<file path="config.mk">
export PLATFORM = ihp-sg13g2
export DESIGN_NAME = rst_seq_ctrl
export DESIGN_NICKNAME = d
export VERILOG_FILES = /design/src/rtl/rst_seq_pkg.sv /design/src/rtl/rst_seq_cnt.sv /design/src/rtl/rst_seq_ctrl.sv
export SDC_FILE = /design/constraint.sdc
export NUM_CORES = 1
export LEC_CHECK = 0
export ABC_AREA = 1
export BUFFER_PORTS_ARGS = -buffer_cell sg13g2_buf_1
export CELL_PAD_IN_SITES_DETAIL_PLACEMENT = 1
export CELL_PAD_IN_SITES_GLOBAL_PLACEMENT = 2
export CORE_MARGIN = 17
export CORE_UTILIZATION = 39
export DETAILED_ROUTE_END_ITERATION = 10
export PLACE_DENSITY = 0.95
export SLEW_MARGIN = 5
export SYNTH_ARGS = -nofsm -noshare
export SYNTH_HDL_FRONTEND = slang
export SYNTH_HIERARCHICAL = 1
export SYNTH_SLANG_ARGS = --single-unit
</file>
<file path="constraint.sdc">
create_clock -name clk -period 3.6 [get_ports clk]
set_input_delay 0.36 -clock clk [delete_from_list [all_inputs] [get_ports clk]]
set_output_delay 0.36 -clock clk [all_outputs]
set_load 0.02 [all_outputs]
</file>
<file path="src/rtl/rst_seq_pkg.sv">
// Shared types and constants for the reset release sequencer.
// Optional feature macro used by rst_seq_ctrl: RST_SEQ_TIMEOUT_EN (ack timeout and ERR state).
package rst_seq_pkg;

  localparam int CNT_W = 10;

  typedef enum logic [2:0] {
    HOLD,
    WAIT_ACK,
    GAP,
    DONE,
    ERR
  } state_e;

  // Width of a domain index; never narrower than one bit.
  function automatic int dom_w(input int n);
    return (n <= 2) ? 1 : $clog2(n);
  endfunction

endpackage

</file>
<file path="src/rtl/rst_seq_cnt.sv">
// Clear/enable up-counter with a terminal-count compare, shared by every
// sequencer state.
module rst_seq_cnt
  import rst_seq_pkg::*;
#(
  parameter int W = CNT_W
) (
  input  logic         clk,
  input  logic         por,
  input  logic         clr_i,
  input  logic         en_i,
  input  logic [W-1:0] tc_val_i,
  output logic         tc_o
);

  logic [W-1:0] cnt_q;
  logic [W-1:0] cnt_d;

  always_comb begin
    cnt_d = cnt_q;
    if (clr_i) begin
      cnt_d = '0;
    end else if (en_i) begin
      cnt_d = cnt_q + W'(1);
    end
  end

  // NOTE: state registers use non-blocking assignments only, so every flop
  // samples the values from before the edge regardless of block ordering.
  always_ff @(posedge clk) begin
    if (por) begin
      cnt_q <= '0;
    end else begin
      cnt_q <= cnt_d;
    end
  end

  assign tc_o = (cnt_q == tc_val_i);

endmodule

</file>
<file path="src/rtl/rst_seq_ctrl.sv">
// Reset release sequencer: holds all domains in reset, then releases them in
// index order, waiting for each ack. Optional macro: RST_SEQ_TIMEOUT_EN.
module rst_seq_ctrl
  import rst_seq_pkg::*;
#(
  parameter int NUM_DOM  = 4,
  parameter int HOLD_CYC = 16,
  parameter int GAP_CYC  = 8,
  parameter int ACK_TO   = 255,
  localparam int DW      = dom_w(NUM_DOM)
) (
  input  logic               clk,
  input  logic               por,
  input  logic               rst_req,
  input  logic               sw_rst_req,
  input  logic [NUM_DOM-1:0] dom_ready,
  output logic [NUM_DOM-1:0] dom_rst_n,
  output logic [DW-1:0]      cur_dom,
  output logic               seq_busy,
  output logic               seq_done,
  output logic               seq_err,
  output logic [DW-1:0]      err_dom
);

  state_e             state_q, state_d;
  logic [NUM_DOM-1:0] dom_rst_n_q, dom_rst_n_d;
  logic [DW-1:0]      cur_dom_q, cur_dom_d;
  logic               seq_busy_q, seq_done_q;

  logic               req;
  logic               ack;
  logic [DW-1:0]      nxt_dom;
  logic [NUM_DOM-1:0] nxt_mask;
  logic               cnt_clr, cnt_en, cnt_tc;
  logic [CNT_W-1:0]   tc_val;

  assign req = rst_req | sw_rst_req;

  // Only the domain currently awaited is looked at; earlier acks are ignored.
  always_comb begin
    ack      = 1'b0;
    nxt_dom  = cur_dom_q + DW'(1);
    nxt_mask = '0;
    for (int i = 0; i < NUM_DOM; i++) begin
      if (DW'(i) == cur_dom_q) ack = dom_ready[i];
      if (DW'(i) == nxt_dom)   nxt_mask[i] = 1'b1;
    end
  end

  always_comb begin
    tc_val = '0;
    case (state_q)
      HOLD:     tc_val = CNT_W'(HOLD_CYC - 1);
      WAIT_ACK: tc_val = CNT_W'(ACK_TO - 1);
      GAP:      tc_val = CNT_W'(GAP_CYC);
      default:  tc_val = '0;
    endcase
  end

  // NOTE: every variable assigned here gets a default first, so no path
  // through the case leaves a value unassigned and no latch is inferred.
  always_comb begin
    state_d     = state_q;
    dom_rst_n_d = dom_rst_n_q;
    cur_dom_d   = cur_dom_q;
    cnt_en      = 1'b0;
    if (req) begin
      state_d     = HOLD;
      dom_rst_n_d = '0;
      cur_dom_d   = '0;
    end else begin
      case (state_q)
        HOLD: begin
          cnt_en = 1'b1;
          if (cnt_tc) begin
            state_d     = WAIT_ACK;
            cur_dom_d   = '0;
            dom_rst_n_d = NUM_DOM'(1);
          end
        end
        WAIT_ACK: begin
          if (ack) begin
            state_d = (cur_dom_q == DW'(NUM_DOM - 1)) ? DONE : GAP;
          end
`ifdef RST_SEQ_TIMEOUT_EN
          else if (cnt_tc) begin
            state_d = ERR;
          end else begin
            cnt_en = 1'b1;
          end
`endif
        end
        GAP: begin
          cnt_en = 1'b1;
          if (cnt_tc) begin
            state_d     = WAIT_ACK;
            cur_dom_d   = nxt_dom;
            dom_rst_n_d = dom_rst_n_q | nxt_mask;
          end
        end
        DONE:    dom_rst_n_d = '1;
        ERR:     state_d = ERR;
        default: state_d = HOLD;
      endcase
    end
  end

  // The counter restarts on every state change and on any request.
  assign cnt_clr = req | (state_d != state_q);

  rst_seq_cnt #(
    .W(CNT_W)
  ) u_cnt (
    .clk      (clk),
    .por      (por),
    .clr_i    (cnt_clr),
    .en_i     (cnt_en),
    .tc_val_i (tc_val),
    .tc_o     (cnt_tc)
  );

  always_ff @(posedge clk) begin
    if (por) begin
      state_q     <= HOLD;
      dom_rst_n_q <= '0;
      cur_dom_q   <= '0;
      seq_busy_q  <= 1'b1;
      seq_done_q  <= 1'b0;
    end else begin
      state_q     <= state_d;
      dom_rst_n_q <= dom_rst_n_d;
      cur_dom_q   <= cur_dom_d;
      seq_busy_q  <= (state_d == HOLD) || (state_d == WAIT_ACK) || (state_d == GAP);
      seq_done_q  <= (state_d == DONE);
    end
  end

`ifdef RST_SEQ_TIMEOUT_EN
  logic          seq_err_q;
  logic [DW-1:0] err_dom_q;

  // Error flags survive requests; only a fresh completion or por clears them.
  always_ff @(posedge clk) begin
    if (por) begin
      seq_err_q <= 1'b0;
      err_dom_q <= '0;
    end else if (state_d == DONE && state_q != DONE) begin
      seq_err_q <= 1'b0;
      err_dom_q <= '0;
    end else if (state_d == ERR && state_q == WAIT_ACK) begin
      seq_err_q <= 1'b1;
      err_dom_q <= cur_dom_q;
    end
  end

  assign seq_err = seq_err_q;
  assign err_dom = err_dom_q;
`else
  assign seq_err = 1'b0;
  assign err_dom = '0;
`endif

  assign dom_rst_n = dom_rst_n_q;
  assign cur_dom   = cur_dom_q;
  assign seq_busy  = seq_busy_q;
  assign seq_done  = seq_done_q;

endmodule

</file>
==> results of run 1 <==
[critical path, delay by kind of cell, from the launching register on]
family	cells	cell delay [ns]
simple gates	9	1.09
buf+inv	3	0.31
xor+xnor	1	0.13
flops	1	0.22
[layer usage]
metal,up-vias,track usage (%),share of wire (%)
Metal4,0,0,0.51
Metal1,578,-,-
Metal3,8,8.081,46
Metal5,-,0,0
Metal2,449,12.99,54
[logic make-up (layout without fill, tap and decap cells)]
| group | count (synthesis) | after routing | share of synthesized area [%] |
|---|---|---|---|
| AO/OA/AOI/OAI | 17 | 17 | 7.492 |
| buffers and inverters | 26 | 48 | 7.329 |
| flip-flops | 21 | 21 | 46.17 |
| other | 3 | 27 | 0.9772 |
| AND/OR/NAND/NOR | 83 | 83 | 32.17 |
| XOR/XNOR | 9 | 9 | 5.863 |
[power groups by stage]
stage / clock (uW) / combinational [uW] / sequential [uW]
final: 107 / 13.0 / 313
after global routing: 123 / 15.2 / 313
after CTS: 112 / 12.7 / 313
after detailed placement: 0 / 12.6 / 317
after global placement: 0 / 12.4 / 317
after floorplan: 0 / 9.57 / 317
[cell usage after synthesis, drive strengths merged (2+ instances only)]
cell,instances
nor2b,7
nor3,12
tiehi,2
nand2,22
nand3,7
buf,3
and2,2
xnor2,8
inv,23
a21o,2
nor2,28
a21oi,10
nand2b,2
o21ai,5
dfrbpq,21
[path summary, 6_finish.rpt]
| check | start | to | slack [ns] | depth (start not counted) |
|---|---|---|---|---|
| setup / recovery | state_q[2] | u_cnt/cnt_q[4] | 1.73 | 13 |
| hold reg to reg | dom_rst_n[0] | dom_rst_n[0] | 0.29 | 2 |
| hold / removal | dom_rst_n[0] | dom_rst_n[0] | 0.29 | 2 |
| setup reg to reg | state_q[2] | u_cnt/cnt_q[4] | 1.73 | 13 |
[cell type report]
cell class	count	area share [%]
tie	27	7.558
timing repair buffer	17	4.759
sequential	21	39.68
clock buffer	5	2.799
multi-input combinational	109	39.12
clock inverter	3	0.6298
inverter	23	5.458
[state kept, by name, summed over array words and instances, names as in the netlist]
register and count:
cur_dom 2, dom_rst_n 4, seq_busy 1, seq_done 1
state_q 3, u_cnt/cnt_q 10
[through the flow]
stage	utilization [%]	worst slack, ns
after floorplan	-	2.086
after global placement	46.56	1.847
after detailed placement	46.56	1.733
after CTS	48.21	1.703
after global routing	48.21	1.441
final	48.21	1.729
==> results.txt, run 1 <==
clock skew - 0.002363 ns
vias per cell - 5.049
CP Class - reg -> reg
synth warn - 4
Clk Tree Root Cell - buf_4
detailed placement HPWL - 3236 um
die area - 12,010 um2
Worst Setup End Kind - flop
Tot Pwr - 433.6 uW
Worst-path clk slew - 0.04 ns
CP max stage delay - 0.22 ns
max-fanout violation count - 0
Critical Path AT - 1.94 ns
Synth top area share - 46.17%
Synth area leader - dfrbpq_1
Initial Utilization - 41.43%
Core ar. - 5378 um2
floorplan row count - 19
# port buffers - 15
height of the die - 109.6 um
Metal3 WL post-DR - 1791 um
tap cells - 0
post-route cell area - 2593 um2
CP startpoint kind - flop
non-filler cells in the finished layout - 205
vias in the first global route - 1,165
Worst EP required - 3.67 ns
net switching power - 62.70 uW
Inst Count DP - 197
multi-input logic area - 1014 um2
critical path's slowest cell - dfrbpq_1
clock power share - 24.7%
syn avg cell area - 14.01 um2
Top-Level Pins - 19
setup total negative slack - 0 ns
initial antenna violation count - 0
via count - 1,035
Slew headroom - 91.80%
Static Leak - 0.1552 uW
RSZ-0062 raised after global routing - false
Post-Syn Area - 2228 um2
sequential fraction of the synthesis area - 46.17%
Main synth FF type - dfrbpq_1
ANT cells - 0
ANT nets after route - 0
count of state elements after synthesis - 21
fill count - 425
Overflow after GRT - 0
Flop pwr share - 72.3%
Critical Path, Cell by Cell - nor2_2, inv_2, nor2_2, xnor2_1, nand3_1, nor4_1, nand2_1, nor2_1, inv_1, nand3b_1, nor2_1, inv_1, nor3_1
Tot GR Track Use - 5.110%
Post-CTS Setup Inserts - 0
register area - 1029 um2
GPL Wtd Cong - 0.4734
Gate Count Post-Synth - 159
worst skew pair latency - 0.19 ns
DR DRC count - 0
Nets - 212
f_max - 0.5344 GHz
Final Hold Fails - 0
Metal4 wire len - 20 um
drt wl/cell - 19.04 um
final period utilization - 51.98%
clk sink count - 21
TritonCTS clock tree - built
Pins Over Slew Limit - 0
chip width - 109.6 um
clock buffer count from CTS - 5
hold_buf cts - 0
logic gate share of total power - 3.0%
CP Max Fanout - 7
total routed wirelength - 3904 um
largest net degree at the start of global routing - 9
hold slack final - 0.2862 ns
clock tree buffer depth - 2
most frequent cells in the layout - nor2_1, inv_1, dfrbpq_1, tiehi, nand2_1
area delta synth->final - 16.37%
Worst Tran Pin Value - 0.2056 ns
Sw Ratio - 14.46%
Iteration-0 DRC Markers - 45
status - finished clean
synth unique cells - 27
first-pass GRT wire length - 6832 um
Hold Crit Class - reg -> reg
fin crit period - 1.871 ns
CTS resizes - 0
final setup vio count - 0
Synth area leaders - dfrbpq_1, nor2_1, nand2_1
share of layout cells above drive strength 1 - 9.756%
Int Pwr - 370.8 uW
Cell Area, Placed - 2504 um2
Pwr per Cell Area - 167.2 nW/um2
Max-Cap Viols - 0
worst-case vdd ir drop - 1284 uV
Initial DRT Pass Iterations - 4
Metal2 wire length - 2092 um
CTS H-tree lvls - 2
Power figures use the tool's default switching activity.
==> run 2: changes to the inputs <==
--- a/config.mk
+++ b/config.mk
@@ -10,9 +10,9 @@
 export CELL_PAD_IN_SITES_DETAIL_PLACEMENT = 1
 export CELL_PAD_IN_SITES_GLOBAL_PLACEMENT = 2
 export CORE_MARGIN = 17
-export CORE_UTILIZATION = 39
+export CORE_UTILIZATION = 36
 export DETAILED_ROUTE_END_ITERATION = 10
-export PLACE_DENSITY = 0.95
+export PLACE_DENSITY = 0.9
 export SLEW_MARGIN = 5
 export SYNTH_ARGS = -nofsm -noshare
 export SYNTH_HDL_FRONTEND = slang
==> constraint.sdc (replaced) <==
create_clock -name clk -period 1.9 [get_ports clk]
set_input_delay 0.19 -clock clk [delete_from_list [all_inputs] [get_ports clk]]
set_output_delay 0.19 -clock clk [all_outputs]
set_load 0.02 [all_outputs]
==> run 2 against run 1 <==
Against the previous run:
- sequential power up 90%
- die area up 5.7%
- worst hold slack worse by 0.053 ns
- sequential cell count unchanged
- cell area up 0.91%
==> results.txt, run 2 (synthesis results as in run 1) <==
Worst Setup End Kind - flop
Clk Tree Root Cell - buf_4
clock buffer count from CTS - 5 (unchanged)
Worst-path clk slew - 0.05 ns (about the same)
first-pass GRT wire length - 6616 um (-3.2%)
Initial DRT Pass Iterations - 4 (unchanged)
R2R Path End - u_cnt/cnt_q[7]
Hold EP - cur_dom[0]
Reg with most FFs - u_cnt/cnt_q
Critical Path AT - 1.81 ns (-0.13 ns)
Hold Crit Class - in -> reg
ANT nets after route - 0 (unchanged)
detailed placement HPWL - 3351 um (+3.6%)
ANT cells - 0 (unchanged)
initial antenna violation count - 0 (unchanged)
tap cells - 0 (unchanged)
via count - 1,024 (-1.1%)
Worst Hold Launch - por
reg2reg start - state_q[2]
DR DRC count - 0 (unchanged)
max FFs per register - 10 (unchanged)
final setup vio count - 0 (unchanged)
Slew headroom - 92.26% (+0.46 points)
worst skew pair latency - 0.19 ns (about the same)
FF-to-FF path depth - 13 (unchanged)
Worst Tran Pin Value - 0.1941 ns (-0.01149 ns)
multi-input logic area - 1029 um2 (+1.4%)
status - finished clean
TritonCTS clock tree - built
Max-Cap Viols - 0 (unchanged)
register area - 1029 um2 (unchanged)
share of layout cells above drive strength 1 - 11.17% (+1.4 points)
Tot GR Track Use - 4.807% (-0.30 points)
CTS H-tree lvls - 2 (unchanged)
CP startpoint kind - flop
RSZ-0062 raised after global routing - false
Worst EP required - 1.97 ns (-1.70 ns)
Core ar. - 5915 um2 (+10%)
CP Class - reg -> reg
Static Leak - 0.1883 uW (+21%)
clk sink count - 21 (unchanged)
largest net degree at the start of global routing - 8 (-1)
Iteration-0 DRC Markers - 38 (-16%)
most frequent cells in the layout - nor2_1, inv_1, dfrbpq_1, tiehi, nand2_1
die area - 12,690 um2 (+5.7%)
hold_buf cts - 0 (unchanged)
Overflow after GRT - 0 (unchanged)
# port buffers - 15 (unchanged)
GPL Wtd Cong - 0.4601 (-2.8%)
Nets - 213 (+0.47%)
CP Max Fanout - 7 (unchanged)
floorplan row count - 20 (+1)
drt wl/cell - 19.62 um (+3.0%)
f_max - 0.5765 GHz (+7.9%)
chip width - 112.7 um (+2.8%)
final period utilization - 91.30% (+39 points)
clock skew - 0.003354 ns (+0.0009916 ns)
total routed wirelength - 4042 um (+3.5%)
max-fanout violation count - 0 (unchanged)
leading cell type in the layout, fill and taps excluded - nor2_1
fin crit period - 1.735 ns (-0.1367 ns)
Pins Over Slew Limit - 0 (unchanged)
Initial Utilization - 37.67% (-3.8 points)
clock tree buffer depth - 2 (unchanged)
hold path depth - 4 (+2)
height of the die - 112.7 um (+2.8%)
area delta synth->final - 17.43%
Tot Pwr - 827.6 uW (+91%)
vias per cell - 4.971 (-1.5%)
Final Hold Fails - 0 (unchanged)
vias in the first global route - 1,118 (-4.0%)
Pwr per Cell Area - 316.3 nW/um2 (+89%)
Top-Level Pins - 19 (unchanged)
setup total negative slack - 0 ns (unchanged)
fill count - 464 (+9.2%)
worst-case vdd ir drop - 2647 uV (+110%)
R2R Setup Slk - 0.17 ns (-1.56 ns)
==> run 2: cell types whose count changed in the layout (fill, tap and decap cells not counted) <==
cell	change
nor4_1	-1
nor4_2	+1
nand2_2	+1
nand2_1	-1
inv_1	-1
buf_1	+1
inv_2	+1
==> run 2: cell type report <==
cell class              count  area share [%]
clock buffers               5           2.774
multi-input cells         109           39.32
tie cells                  27           7.490
flip-flops and latches     21           39.32
repair buffers             18           4.993
clock inverters             3          0.6241
inverters                  23           5.479
==> run 2: repair_timing <==
| action | in CTS | in global routing |
|---|---|---|
| setup buffers | 0 | 1 |
| setup endpoints to repair | 0 | 13 |
| resized for setup | 0 | 3 |
==> run 2: per-layer routing <==
layer / global-route usage [%] / up-vias / wire length [um]
Metal3: 7.223 / 8 / 1684
Metal4: 0 / 0 / 43
Metal5: 0 / - / 0
Metal1: - / 581 / -
Metal2: 12.67 / 435 / 2314
==> run 2: power by group <==
part,switching (uW),internal (uW)
combinational,18.2,7.31
clock,106,102
sequential,0.276,593
==> run 2: worst max path at each step <==
stage                     startpoint             end  slack (ns)  depth (start not counted)
after floorplan           state_q[2]  u_cnt/cnt_q[2]        0.39                         13
after global placement    state_q[2]  u_cnt/cnt_q[1]        0.13                         13
after detailed placement  state_q[2]  u_cnt/cnt_q[1]        0.05                         13
after CTS                 state_q[2]  u_cnt/cnt_q[1]        0.05                         13
after global routing      state_q[2]  u_cnt/cnt_q[2]       0.004                         13
final                     state_q[2]  u_cnt/cnt_q[7]        0.17                         13
==> run 2: worst max-delay path, cell delays in order (launching register included) <==
cell and delay [ns]:
dfrbpq_1 0.22, nor2_2 0.12, inv_2 0.07, nor2_2 0.14
xnor2_1 0.13, nand4_1 0.15, nor4_2 0.19, nand2_2 0.10
nor2_1 0.11, inv_1 0.10, nand3b_1 0.06, nor2_1 0.08
inv_2 0.09, nor3_1 0.06
==> run 2: stage by stage <==
stage / area, um2 / hold WS, ns / std cells / worst slack (ns) / util (%)
finish: 2616 / 0.2331 / 206 / 0.1654 / 44.23
global route: 2616 / 0.2589 / 206 / 0.003761 / 44.23
CTS: 2593 / 0.2284 / 205 / 0.04698 / 43.83
detailed placement: 2504 / 0.2833 / 197 / 0.05464 / 42.33
global placement: 2504 / 0.2755 / 197 / 0.1315 / 42.33
floorplan: 2402 / 0.3038 / 183 / 0.3858 / -
==> run 3: changes to the inputs <==
--- a/config.mk
+++ b/config.mk
@@ -12,7 +12,7 @@
 export CORE_MARGIN = 17
 export CORE_UTILIZATION = 36
 export DETAILED_ROUTE_END_ITERATION = 10
-export PLACE_DENSITY = 0.9
+export PLACE_DENSITY = 0.81
 export SLEW_MARGIN = 5
 export SYNTH_ARGS = -nofsm -noshare
 export SYNTH_HDL_FRONTEND = slang
==> run 3 against run 2 <==
Against the previous run:
- largest power group unchanged
- global-route usage rose by 0.058 points
- register-to-register slack improved by 0.04 ns
- cell area rose by 0.69%
- clock skew barely moved
- critical path depth fell by 1
- highest routed layer unchanged
- sequential share of layout area fell by 0.27 points
- routed wire length rose by 2.3%
- core utilization rose by 0.31 points
- fmax rose by 2.2%
- non-clock buffer count rose by 2
- via count rose by 1.5%
==> results.txt, run 3 (synthesis results as in run 1) <==
reg2reg start - state_q[0]
via count - 1,039 (+1.5%)
Core Util, Final - 44.54% (+0.31 points)
FF-to-FF path depth - 12 (-1)
CP Max Fanout - 7 (unchanged)
total routed wirelength - 4134 um (+2.3%)
clock skew - 0.003340 ns (-0.00001462 ns)
Hold Crit Class - in -> reg
area delta synth->final - 18.24%
clock tree buffer depth - 2 (unchanged)
share of layout cells above drive strength 1 - 11.54% (+0.37 points)
worst setup margin - 0.2022 ns (+0.03680 ns)
Clk Tree Root Cell - buf_4
most frequent cells in the layout - nor2_1, inv_1, dfrbpq_1, tiehi, buf_1
Initial DRT Pass Iterations - 4 (unchanged)
GPL Wtd Cong - 0.4655 (+1.2%)
Initial Utilization - 37.67% (unchanged)
final period utilization - 89.36% (-1.9 points)
Core ar. - 5915 um2 (unchanged)
clk sink count - 21 (unchanged)
Overflow after GRT - 0 (unchanged)
f_max - 0.5890 GHz (+2.2%)
ANT nets after route - 0 (unchanged)
worst-case vdd ir drop - 1831 uV (-31%)
Iteration-0 DRC Markers - 36 (-5.3%)
Worst Tran Pin Value - 0.2224 ns (+0.02832 ns)
ANT cells - 0 (unchanged)
chip width - 112.7 um (unchanged)
R2R Path End - u_cnt/cnt_q[3]
max-fanout violation count - 0 (unchanged)
die area - 12,690 um2 (unchanged)
Worst EP required - 1.97 ns (about the same)
Worst Hold Launch - por
RSZ-0062 raised after global routing - false
hold slack final - 0.2425 ns (+0.009430 ns)
multi-input logic area - 1032 um2 (+0.35%)
Worst-path clk slew - 0.04 ns (about the same)
CP startpoint kind - flop
worst skew pair latency - 0.19 ns (about the same)
initial antenna violation count - 0 (unchanged)
Slew headroom - 91.13% (-1.1 points)
fin crit period - 1.698 ns (-0.03680 ns)
floorplan row count - 20 (unchanged)
Hold EP - cur_dom[0]
CP Class - reg -> reg
Pwr per Cell Area - 310.6 nW/um2 (-1.8%)
height of the die - 112.7 um (unchanged)
Reg with most FFs - u_cnt/cnt_q
Worst Setup End Kind - flop
Max-Cap Viols - 0 (unchanged)
Tot Pwr - 818.2 uW (-1.1%)
final setup vio count - 0 (unchanged)
Post-Place Worst Slack - 0.007788 ns (-0.04685 ns)
max FFs per register - 10 (unchanged)
tap cells - 0 (unchanged)
first-pass GRT wire length - 6609 um (-0.11%)
Pins Over Slew Limit - 0 (unchanged)
Static Leak - 0.1895 uW (+0.62%)
CTS H-tree lvls - 2 (unchanged)
# port buffers - 15 (unchanged)
vias in the first global route - 1,080 (-3.4%)
Top-Level Pins - 19 (unchanged)
detailed placement HPWL - 3440 um (+2.7%)
hold path depth - 4 (unchanged)
largest net degree at the start of global routing - 9 (+1)
TritonCTS clock tree - built
register area - 1029 um2 (unchanged)
Final Hold Fails - 0 (unchanged)
DR DRC count - 0 (unchanged)
status - finished clean
vias per cell - 4.995 (+0.49%)
fill count - 451 (-2.8%)
Critical Path AT - 1.77 ns (-0.04 ns)
drt wl/cell - 19.88 um (+1.3%)
Nets - 215 (+0.94%)
setup total negative slack - 0 ns (unchanged)
clock buffer count from CTS - 5 (unchanged)
Tot GR Track Use - 4.864% (+0.058 points)
R2R Setup Slk - 0.20 ns (+0.04 ns)
-- run 3: cell count changes in the layout (fill, tap and decap cells not counted), sizes merged --
| cell | delta |
|---|---|
| buf | +2 |
-- run 3: cell type report --
type	instances	share of cell area, %
clock buffer	5	2.755
clock inverter	3	0.6198
inverter	23	5.441
multi-input combinational	109	39.19
sequential	21	39.05
tie	27	7.438
timing repair buffer	20	5.510
-- run 3: worst max-delay path, stage by stage (launching register included) --
cell and delay [ns]:
dfrbpq_1 0.32, inv_8 0.06, nor2_2 0.15, xnor2_1 0.13, nand4_1 0.14, nor4_2 0.21, nand2_2 0.11, nor2_2 0.08
inv_1 0.08, nand3b_1 0.06, nor2_1 0.08, inv_2 0.09, nor3_1 0.07
-- run 3: worst max-delay path by stage --
stage	startpoint	to	cells after the start
6_report	state_q[0]	u_cnt/cnt_q[3]	12
4_1_cts	state_q[2]	u_cnt/cnt_q[3]	13
2_1_floorplan	state_q[2]	u_cnt/cnt_q[2]	13
3_3_place_gp	state_q[0]	u_cnt/cnt_q[1]	12
5_1_grt	state_q[0]	u_cnt/cnt_q[3]	12
3_5_place_dp	state_q[2]	u_cnt/cnt_q[3]	13
-- run 3: timing repair --
item | CTS | global route
pin swaps | 0 | 3
hold buffers | 0 | 0
setup endpoints to repair | 7 | 11
setup buffers | 0 | 3
resized for setup | 1 | 3
-- run 3: routing by layer --
metal | GRT usage (%) | wire length (um)
Metal2 | 14.38 | 2613
Metal3 | 6.129 | 1429
Metal4 | 0 | 91
Metal5 | 0 | 0
-- run 3: report_power, final --
part | total [uW] | internal, uW | switching, uW
Combinational | 25.0 | 7.30 | 17.7
Sequential | 594 | 594 | 0.275
Clock | 199 | 102 | 97.3
Total | 818 | 703 | 115
-- run 3: stage by stage --
stage,area [um2],instances
floorplan,2402,183
global placement,2504,197
detailed placement,2504,197
CTS,2604,205
global route,2635,208
finish,2635,208
